[config.mk]
export PLATFORM = asap7
export DESIGN_NAME = pwm_y_decoder
export DESIGN_NICKNAME = d
export VERILOG_FILES = /design/src/rtl/pwm_y_decoder.sv
export SDC_FILE = /design/constraint.sdc
export NUM_CORES = 1
export LEC_CHECK = 0
export BUFFER_PORTS_ARGS = -buffer_cell BUFx4_ASAP7_75t_R
export CORE_ASPECT_RATIO = 0.75
export CORE_MARGIN = 3
export CORE_UTILIZATION = 25
export CORNER = TC
export CTS_BUF_LIST = BUFx4_ASAP7_75t_R
export DETAILED_ROUTE_END_ITERATION = 10
export PLACE_DENSITY = 0.42
export SKIP_CTS_REPAIR_TIMING = 1
export SYNTH_ARGS = -nofsm -noshare
export SYNTH_HDL_FRONTEND = slang
export SYNTH_SLANG_ARGS = --single-unit
[constraint.sdc]
# times in ps, capacitances in fF
create_clock -name clk -period 1262 [get_ports clk]
set_input_delay 252.4 -clock clk [delete_from_list [all_inputs] [get_ports clk]]
set_output_delay 252.4 -clock clk [all_outputs]
set_load 2 [all_outputs]
[src/rtl/pwm_y_decoder.sv]
// Servo-style PWM pulse-width decoder: measures the high time of pwm_in in
// 1 us ticks and maps it to an 11-bit steering value with loss-of-signal failsafe.
module pwm_y_decoder #(
    parameter int TICK_DIV     = 100,
    parameter int PULSE_MIN_US = 1000,
    parameter int PULSE_MAX_US = 2000,
    parameter int ACC_MIN_US   = 500,
    parameter int ACC_MAX_US   = 2500,
    parameter int TIMEOUT_US   = 25000,
    parameter int Y_CENTER     = 500
) (
    input  logic        clk,
    input  logic        rst,
    input  logic        pwm_in,
    output logic [10:0] y_val,
    output logic        y_valid,
    output logic        pulse_err,
    output logic        sig_lost
);

    typedef enum logic [1:0] {
        SYNC,
        WAIT_RISE,
        HIGH
    } state_t;

    localparam int              PRE_W     = (TICK_DIV > 1) ? $clog2(TICK_DIV) : 1;
    localparam logic [PRE_W-1:0] PRE_LAST = PRE_W'(TICK_DIV - 1);
    localparam logic [14:0]     TO_LAST   = 15'(TIMEOUT_US - 1);
    localparam logic [11:0]     WIDTH_SAT = 12'hFFF;
    localparam logic [10:0]     Y_CTR     = 11'(Y_CENTER);
    localparam logic [10:0]     Y_SPAN    = 11'(PULSE_MAX_US - PULSE_MIN_US);

    state_t             state_q;
    logic               sync1_q, sync2_q, edge_q;
    logic [1:0]         fill_q;
    logic [PRE_W-1:0]   presc_q;
    logic [11:0]        width_q;
    logic [14:0]        to_q;
    logic [10:0]        y_val_q;
    logic               y_valid_q, pulse_err_q, sig_lost_q;

    logic               rise, fall, tick, to_hit, accept;
    logic [11:0]        width_meas;
    logic [10:0]        y_d;
    int                 width_int;

    assign rise   = sync2_q & ~edge_q;
    assign fall   = ~sync2_q & edge_q;
    assign tick   = (presc_q == PRE_LAST);
    // A live rising edge proves the signal is present, so it pre-empts a timeout.
    assign to_hit = tick && (to_q == TO_LAST) && !rise;

    // The tick landing on the evaluating edge still belongs to the pulse, so that
    // exactly N*TICK_DIV high cycles decode to N.
    assign width_meas = (tick && width_q != WIDTH_SAT) ? width_q + 12'd1 : width_q;

    // NOTE: every variable assigned in always_comb gets a value on every path, so no latch is inferred.
    always_comb begin
        width_int = int'({20'd0, width_meas});
        accept    = (width_int >= ACC_MIN_US) && (width_int <= ACC_MAX_US);
        y_d       = '0;
        if (width_int >= PULSE_MAX_US) begin
            y_d = Y_SPAN;
        end else if (width_int > PULSE_MIN_US) begin
            y_d = 11'(width_int - PULSE_MIN_US);
        end
    end

    // NOTE: sequential state uses non-blocking assignments so every register samples pre-edge values.
    always_ff @(posedge clk or negedge rst) begin
        if (!rst) begin
            state_q     <= SYNC;
            sync1_q     <= 1'b0;
            sync2_q     <= 1'b0;
            edge_q      <= 1'b0;
            fill_q      <= '0;
            presc_q     <= '0;
            width_q     <= '0;
            to_q        <= '0;
            y_val_q     <= Y_CTR;
            y_valid_q   <= 1'b0;
            pulse_err_q <= 1'b0;
            sig_lost_q  <= 1'b1;
        end else begin
            sync1_q   <= pwm_in;
            sync2_q   <= sync1_q;
            edge_q    <= sync2_q;
            y_valid_q <= 1'b0;

            // Reset values in the synchronizer are not real samples; SYNC waits them out.
            if (fill_q != 2'd2) begin
                fill_q <= fill_q + 2'd1;
            end

            if (rise || tick) begin
                presc_q <= '0;
            end else begin
                presc_q <= presc_q + PRE_W'(1);
            end

            if (rise || to_hit) begin
                to_q <= '0;
            end else if (tick) begin
                to_q <= to_q + 15'd1;
            end

            if (to_hit) begin
                state_q    <= SYNC;
                sig_lost_q <= 1'b1;
                y_val_q    <= Y_CTR;
            end else begin
                unique case (state_q)
                    SYNC: begin
                        if (fill_q == 2'd2 && !sync2_q) begin
                            state_q <= WAIT_RISE;
                        end
                    end
                    WAIT_RISE: begin
                        if (rise) begin
                            state_q <= HIGH;
                            width_q <= '0;
                        end
                    end
                    HIGH: begin
                        if (fall) begin
                            state_q <= WAIT_RISE;
                            if (accept) begin
                                y_val_q     <= y_d;
                                y_valid_q   <= 1'b1;
                                pulse_err_q <= 1'b0;
                                sig_lost_q  <= 1'b0;
                            end else begin
                                pulse_err_q <= 1'b1;
                            end
                        end else begin
                            width_q <= width_meas;
                        end
                    end
                    default: state_q <= SYNC;
                endcase
            end
        end
    end

    assign y_val     = y_val_q;
    assign y_valid   = y_valid_q;
    assign pulse_err = pulse_err_q;
    assign sig_lost  = sig_lost_q;

endmodule

# After elaboration in Yosys (flattened, before gate mapping)
# Index checks and enable logic that the tools add are counted.
dict set report word_totals {
  ff_bits 55
  latch_bits 0
  ramBits 0
  rom_bits 0
  out_inout_bits 14
  n_memories 0
}
dict set report classes {
  addsub 5
  mul 0
  n_div 0
  magnitude_cmp 4
  n_eq_ne 12
  shifts 0
  n_mux 27
  bitwise 5
  reduce_logical 19
}
# cell count
set op_table {}
lappend op_table {{11-bit two-way mux} 6}
lappend op_table {{12-bit two-way mux} 3}
lappend op_table {{15-bit two-way mux} 2}
lappend op_table {{12-bit one-hot mux with 2 select lines} 1}
lappend op_table {{15-bit by 1-bit adder with 15-bit output (second input constant)} 1}
lappend op_table {{15-bit equality test (second input constant)} 1}
lappend op_table {{12-bit by 1-bit adder with 12-bit output (second input constant)} 1}
lappend op_table {{12-bit by 11-bit greater-or-equal comparator with 1-bit output (second input constant)} 1}
lappend op_table {{12-bit by 9-bit greater-or-equal comparator with 1-bit output (second input constant)} 1}
lappend op_table {{12-bit by 10-bit greater-than comparator with 1-bit output (second input constant)} 1}
lappend op_table {{12-bit <= comparator (second input constant)} 1}
lappend op_table {{12-bit != test (second input constant)} 1}
lappend op_table {{11-bit by 10-bit subtractor with 11-bit output (second input constant)} 1}
lappend op_table {{2-bit nonzero test} 5}
lappend op_table {{1-bit two-way mux} 9}
lappend op_table {{3-bit != test (second input constant)} 3}
lappend op_table {{3-bit AND reduction} 3}
lappend op_table {{2-bit two-way mux} 4}
lappend op_table {{7-bit by 1-bit adder with 7-bit output (second input constant)} 1}
lappend op_table {{7-bit equality test (second input constant)} 1}
lappend op_table {{7-bit two-way mux} 1}
lappend op_table {{2-bit != test (second input constant)} 3}
lappend op_table {{2-bit one-hot mux with 3 select lines} 1}
lappend op_table {{1-bit logical AND} 5}
lappend op_table {{other kinds (9)} 15}

# Logic depth before layout (Yosys ltp)
# Gate-level depths: netlist of run 1.
dict set report logic_depth {
  word_depth 10
  mapped_depth 10
  depth_no_buf 8
}

# Least setup slack after synthesis of run 1
# Ideal clock, no wire load.
dict set report synth_path {
  path_kind {reg2reg}
  from {register width_q[2]}
  to {register y_val_q[9] (netlist: y_val[9])}
  setup_ps 21.8
  t_arrival_ps 418.2
  t_required_ps 1240.2
  path_slack_ps 822.0
  stages_incl_launch_ff 10
  synth_period_minus_slack_ps 440.0
  cell_sequence {DFFASRHQNx1 > OR4x1 > OR4x1 > BUFx2 > AND3x1 > OA31x2 > OA211x2 > OA221x2 > AOI21x1 > AO32x2}
}
dict set report synth_between {
  elab_chain_len 10
}
# element line
set synth_rtl {}
lappend synth_rtl {{start, declared} 38} ;# logic [11:0] width_q;
lappend synth_rtl {{start signal, assigned} 137} ;# width_q <= width_meas;
lappend synth_rtl {{branches (longest 2 deep; another with 12-bit by 1-bit adder with 12-bit output)} --}
lappend synth_rtl {{12-bit two-way mux (*)} 56} ;# assign width_meas = (tick && width_q != WIDTH_SAT) ? width_q + 12'd1 : width_q;
lappend synth_rtl {{11-bit by 10-bit subtractor with 11-bit output or 12-bit by 10-bit greater-than comparator with 1-bit output (tied branches)} {66, 65}}
lappend synth_rtl {{11-bit two-way mux} 65} ;# end else if (width_int > PULSE_MIN_US) begin
lappend synth_rtl {{11-bit two-way mux} 63} ;# if (width_int >= PULSE_MAX_US) begin
lappend synth_rtl {{11-bit two-way mux} 128} ;# if (accept) begin
lappend synth_rtl {{11-bit two-way mux} 126} ;# if (fall) begin
lappend synth_rtl {{11-bit two-way mux} 113} ;# unique case (state_q)
lappend synth_rtl {{11-bit two-way mux} 108} ;# if (to_hit) begin
lappend synth_rtl {{end signal, assigned} 129} ;# y_val_q <= y_d;
lappend synth_rtl {{end, declared} 40} ;# logic [10:0] y_val_q;
# Every way passes the cells marked *. The select of a mux whose other input is x is not followed.
# A chain may end at the register's enable or synchronous reset.

# Worst setup path after layout of run 1
dict set report layout_path {
  from {register presc_q[0]}
  to {register width_q[1]}
}
dict set report layout_between {
  elab_chain_len 5
}
# element line
set layout_rtl {}
lappend layout_rtl {{start, declared} 37} ;# logic [PRE_W-1:0] presc_q;
lappend layout_rtl {{start signal, assigned} 99} ;# presc_q <= presc_q + PRE_W'(1);
lappend layout_rtl {{7-bit equality test (*)} 50} ;# assign tick = (presc_q == PRE_LAST);
lappend layout_rtl {{1-bit logical AND (on tied branches)} {56, 52}}
lappend layout_rtl {{12-bit two-way mux or 1-bit logical AND (tied branches)} {56, 52}}
lappend layout_rtl {{12-bit two-way mux or 1-bit NOT (tied branches)} --}
lappend layout_rtl {{12-bit one-hot mux with 2 select lines or 4-bit AND reduction (tied branches)} --}
# Mark *: on every way between the ends. The rest lies on a longest branch, timed or not. The select of a mux whose other input is x is not followed.

==> results of run 1 <==
final timing paths:
kind	startpoint	endpoint
min	sync1_q	sync2_q
min in group asynchronous	rst	fill_q[0]
max reg2reg	presc_q[0]	width_q[1]
max in group asynchronous	rst	y_val[7]
max	presc_q[0]	width_q[1]
min reg2reg	sync1_q	sync2_q
power by group:
group	switching (W)	leakage [nW]	internal, W
clock	0.0000171	0.895	0.00000937
sequential	0.00000478	7.99	0.0000354
combinational	0.00000992	31.1	0.00000675
through the flow:
step | area, um^2 | hold slack, ps | power [W]
after floorplan | 50.7 | 46.6 | 0.0000559
after global placement | 53.4 | 47.1 | 0.0000581
after detailed placement | 53.4 | 47.8 | 0.0000582
after CTS | 54.2 | 46.4 | 0.0000848
after global routing | 54.2 | 47.2 | 0.0000873
final | 54.2 | 45.6 | 0.0000833
synthesized netlist by cell type (2+ instances only):
library cell,number,area share
OR4x1,8,0.017
BUFx6f,2,0.0060
DFFASRHQNx1,54,0.42
OR5x1,7,0.017
BUFx2,13,0.020
OAI21x1,9,0.022
XNOR2x2,8,0.027
NAND2x1,22,0.040
OR3x1,21,0.038
XOR2x2,10,0.033
AND3x1,22,0.040
AND5x1,6,0.014
NOR3x1,8,0.027
INVx1,35,0.032
AO211x2,2,0.0096
OR2x2,17,0.031
AOI21x1,8,0.019
AO22x1,3,0.0081
AO21x1,5,0.0090
OA21x2,5,0.011
AND2x2,17,0.031
AND4x1,8,0.017
NOR2x1,10,0.018
AOI211x1,2,0.0072
AOI22x1,4,0.012
OA211x2,7,0.017
OAI22x1,10,0.030
cells by family after synthesis:
kind of cell	Yosys count
buffers and inverters	51
flip-flops	54
AND/OR/NAND/NOR	148
other	2
XOR/XNOR	18
adder cells (fa/ha/maj)	1
AO/OA/AOI/OAI	59
routing by layer:
metal / up-vias / track usage / wire, um
M5: 0 / 0.00600 / 11
M4: 10 / 0.00953 / 61
M1: 1227 / - / -
M3: 124 / 0.0480 / 397
M7: - / 0 / 0
M2: 1852 / 0.0861 / 520
M6: 0 / 0 / 0
worst reg2reg max path: stages, from the launching register on:
cell and delay [ps]:
DFFASRHQNx1 90, NOR2x1 21, AND5x1 55, AND4x1 55, MAJx2 31, OR3x1 81
NAND2x1 80, OA211x2 71, AOI21x1 14
registers in the layout (all words and copies together) (netlist names), 2 cells and up:
signal	count
state_q	2
fill_q	2
y_val	10
to_q	15
width_q	12
presc_q	7
area by class of cell:
class,count,area share
Tie cell,55,0.0444
Timing Repair Buffer,15,0.0283
Clock buffer,6,0.0113
Tap cell,86,0.0463
Inverter,35,0.0283
Sequential cell,54,0.378
Multi-Input combinational cell,226,0.461
Clock inverter,2,0.00296
==> summary.txt, run 1 <==
peak supply drop: 0.000553 V
Core Util, Final: 0.292
largest family of logic cells by synthesized area: simple AND/OR/NAND/NOR gates
WP data arrival: 559 ps
outcome: finished clean
Synth async-reset ratio: 1.00
cell depth of the worst setup path: 8
Mapped Area: 48.4 um^2
Tightest Pin Transition: 169 ps
r2r setup slk: 745 ps
Max-Cap Viols: 0
crit-path cells: NOR2x1 > AND5x1 > AND4x1 > MAJx2 > OR3x1 > NAND2x1 > OA211x2 > AOI21x1
period utilization: 0.409
1st-iter DRT viols: 74
PD cells: 1540 nW/um^2
first-pass GRT wire length: 1.56 mm
Core ar.: 186 um^2
slowest CP cell: DFFASRHQNx1
Num CTS Buffers: 5
# setup viols final: 0
DRT Wirelength: 990 um
io pins: 17
chip width: 22.1 um
Pins Over Slew Limit: 0
worst slack, placed: 747 ps
Buf+Inv Stages, Crit Path: 0
total global-route track usage: 0.0306
Fillers: 875
drt pass-1 iters: 4
residual DRC count: 0
Clock Tree Buf Depth: 2
dpl hpwl: 746 um
Finished Layout Cells: 479
Multi-input gate area: 24.9 um^2
Routed Antenna Nets: 0
r2r worst-path depth: 8
post-DR vias/cell: 6.71
CP peak stage delay: 90 ps
critical-path maximum fanout: 16
synth warn: 1
CTS tree: done
Simple-Gate Fraction of Synth Area: 0.294
Final GP Congestion: 0.522
setup tns final: 0 ps
Cells after Synth: 333
CTS H-tree depth: 2
Root Buffer Master: BUFx4
Clock Latency Late Sink: 62 ps
Final Hold Fails: 0
Rel. slew slack: 0.472
layout cell share with drive strength beyond 1: 0.242
clock slew at reported path FFs: 32 ps
largest net degree at the start of global routing: 55
Final Skew: 5.04 ps
post-synthesis area per instance: 0.145 um^2
Compound-Gate Fraction of Synth Area: 0.159
register area: 20.5 um^2
routed len/inst: 2.07 um
Largest delay share family, worst path: simple AND/OR/NAND/NOR gates
type of origin of the critical path: register
worst hold stages: 1
Leak: 40.0 nW
TritonCTS Sinks: 54
prevailing post-synth register cell: DFFASRHQNx1
fmax: 1940 MHz
Die Ht: 18.0 um
Seq cells post-synth: 54
most frequent cells in the layout: 54 x DFFASRHQNx1, 54 x TIEHIx1, 35 x INVx1
number of diodes: 0
Unique masters post-synth: 37
fin nets: 395
Worst Path Class, Setup: reg2reg
cell count after placement: 471
RSZ-0062 raised after global routing: no
die area: 398 um^2
post-route setup slack: 745 ps
Initial Util: 0.261
port bufs: 15
vias in the first global route: 2,778
post-layout min period: 517 ps
Worst Path Required: 1305 ps
adder-cell share of the synthesized area: 0.00271
Setup crit end kind: register
Area Growth Syn to Fin: 12.0%
FP Rows: 43
GRT overflow: 0
Seq/Total Area, Yosys: 0.423
post-synthesis xor/xnor area fraction: 0.0597
vias: 3,213
worst hold path class: reg2reg
Power figures use the tool's default switching activity.
==> run 2, diff against run 1 <==
==> constraint.sdc (replaced) <==
# times in ps, capacitances in fF
create_clock -name clk -period 480 [get_ports clk]
set_input_delay 96 -clock clk [delete_from_list [all_inputs] [get_ports clk]]
set_output_delay 96 -clock clk [all_outputs]
set_load 2 [all_outputs]
==> summary.txt, run 2 (synthesis gave the netlist of run 1 again) <==
chip width: 22.1 um (unchanged)
1st-iter DRT viols: 134 (was 74)
Routed Antenna Nets: 0 (unchanged)
DRT Wirelength: 1.02 mm (was 990 um)
GRT overflow: 0 (unchanged)
total global-route track usage: 0.0312 (was 0.0306)
Final GP Congestion: 0.511 (was 0.522)
register area: 20.5 um^2 (unchanged)
Num CTS Buffers: 5 (unchanged)
# setup viols final: 0 (unchanged)
worst r2r src: width_q[9] (was presc_q[0])
Leak: 43.1 nW (was 40.0 nW)
post-route setup slack: 40.7 ps (was 745 ps)
Multi-input gate area: 24.9 um^2 (unchanged)
dpl hpwl: 766 um (was 746 um)
Worst Path Class, Setup: reg2reg (unchanged)
worst slack, placed: 45.6 ps (was 747 ps)
worst hold path class: in2reg (was reg2reg)
Largest register FFs: 15 (unchanged)
M4 WL: 64 um (was 61 um)
vias: 3,240 (was 3,213)
Initial Util: 0.261 (unchanged)
hold slack: 33.7 ps (was 45.6 ps)
slowest CP cell: DFFASRHQNx1 (unchanged)
CTS tree: done (unchanged)
Rel. slew slack: 0.512 (was 0.472)
critical-path maximum fanout: 7 (was 16)
TritonCTS Sinks: 54 (unchanged)
Setup crit end kind: register (unchanged)
Final Hold Fails: 0 (unchanged)
WP data arrival: 490 ps (was 559 ps)
residual DRC count: 0 (unchanged)
Tightest Pin Transition: 156 ps (was 169 ps)
min-delay src: pwm_in (was sync1_q)
Fillers: 863 (was 875)
CP peak stage delay: 97 ps (was 90 ps)
Max-Cap Viols: 0 (unchanged)
most frequent cells in the layout: 54 x DFFASRHQNx1, 54 x TIEHIx1, 35 x INVx1 (unchanged)
RSZ-0062 raised after global routing: no (unchanged)
post-DR vias/cell: 6.55 (was 6.71)
clock slew at reported path FFs: 36 ps (was 32 ps)
first-pass GRT wire length: 1.60 mm (was 1.56 mm)
type of origin of the critical path: register (unchanged)
layout cell share with drive strength beyond 1: 0.271 (was 0.242)
Root Buffer Master: BUFx4 (unchanged)
Clock Tree Buf Depth: 2 (unchanged)
Core ar.: 186 um^2 (unchanged)
number of diodes: 0 (unchanged)
fmax: 2280 MHz (was 1940 MHz)
CTS H-tree depth: 2 (unchanged)
Final Skew: 5.76 ps (was 5.04 ps)
vias in the first global route: 2,842 (was 2,778)
peak supply drop: 0.00120 V (was 0.000553 V)
Core Util, Final: 0.301 (was 0.292)
crit-path cells: NOR3x1 > AOI211x1 > AND3x1 > OR4x1 > OA211x2 > OA221x2 > AOI21x1 > AO32x2 (was NOR2x1 > AND5x1 > AND4x1 > MAJx2 > OR3x1 > NAND2x1 > OA211x2 > AOI21x1)
Clock Latency Late Sink: 64 ps (was 62 ps)
PD cells: 4090 nW/um^2 (was 1540 nW/um^2)
drt pass-1 iters: 2 (was 4)
fin nets: 411 (was 395)
total power: 0.000229 W (was 0.0000833 W)
DRT M2 WL: 540 um (was 520 um)
M3 routed WL: 401 um (was 397 um)
die area: 398 um^2 (unchanged)
outcome: finished clean (unchanged)
Die Ht: 18.0 um (unchanged)
port bufs: 15 (unchanged)
Largest delay share family, worst path: compound AO/OA/AOI/OAI gates (was simple AND/OR/NAND/NOR gates)
FP Rows: 43 (unchanged)
setup tns final: 0 ps (unchanged)
Worst Path Required: 531 ps (was 1305 ps)
Buf+Inv Stages, Crit Path: 0 (unchanged)
largest net degree at the start of global routing: 55 (unchanged)
Pins Over Slew Limit: 0 (unchanged)
Worst Setup SP: width_q[9] (was presc_q[0])
routed len/inst: 2.06 um (was 2.07 um)
io pins: 17 (unchanged)
Area Growth Syn to Fin: 15.5% (was 12.0%)
Most flops, register: to_q (unchanged)
period utilization: 0.915 (was 0.409)
post-layout min period: 439 ps (was 517 ps)
==> run 2: cell types whose count changed in the layout (fill, tap and decap cells not counted), sizes merged <==
cell	change
BUF	+15
CKINVDC	+1
==> run 2: per-stage QoR <==
step	instance area (um^2)	instances
2_1_floorplan	50.7	386
3_3_place_gp	54.8	487
3_5_place_dp	54.8	487
4_1_cts	55.9	495
5_1_grt	55.9	495
6_report	55.9	495
==> run 2: area by class of cell <==
class                   instances  share of cell area
clock buffers                   5             0.00913
repair buffers                 31              0.0525
multi-input cells             226               0.447
flip-flops and latches         54               0.366
clock inverters                 3              0.0102
well taps                      86              0.0449
inverters                      35              0.0274
tie cells                      55              0.0431
==> run 2: routing by layer <==
| metal | vias to the layer above | GRT usage | part of all wire |
|---|---|---|---|
| M4 | 10 | 0.00982 | 0.063 |
| M3 | 110 | 0.0478 | 0.39 |
| M7 | - | 0 | 0 |
| M1 | 1259 | - | - |
| M6 | 0 | 0 | 0 |
| M2 | 1861 | 0.0892 | 0.53 |
| M5 | 0 | 0.00620 | 0.013 |
==> run 2: power by group <==
| part | switching, W | internal, W |
|---|---|---|
| registers | 0.0000104 | 0.0000929 |
| clock network | 0.0000515 | 0.0000240 |
| logic | 0.0000296 | 0.0000202 |
| total | 0.0000914 | 0.000137 |
==> run 2: worst paths after layout <==
kind	endpoint	slack, ps	depth (start not counted)
max reg2reg	y_val[9]	41	8
max	y_val[9]	41	8
min in group asynchronous	fill_q[1]	48	1
max in group asynchronous	y_val[7]	351	1
min reg2reg	sync2_q	47	1
min	sync1_q	34	1
==> run 2: worst register-to-register path: cells and delay by family (launching register included) <==
| kind | cells | stage delay, ps |
|---|---|---|
| AOI/OAI and AO/OA | 5 | 195 |
| DFF | 1 | 97 |
| and+or+nand+nor | 3 | 136 |
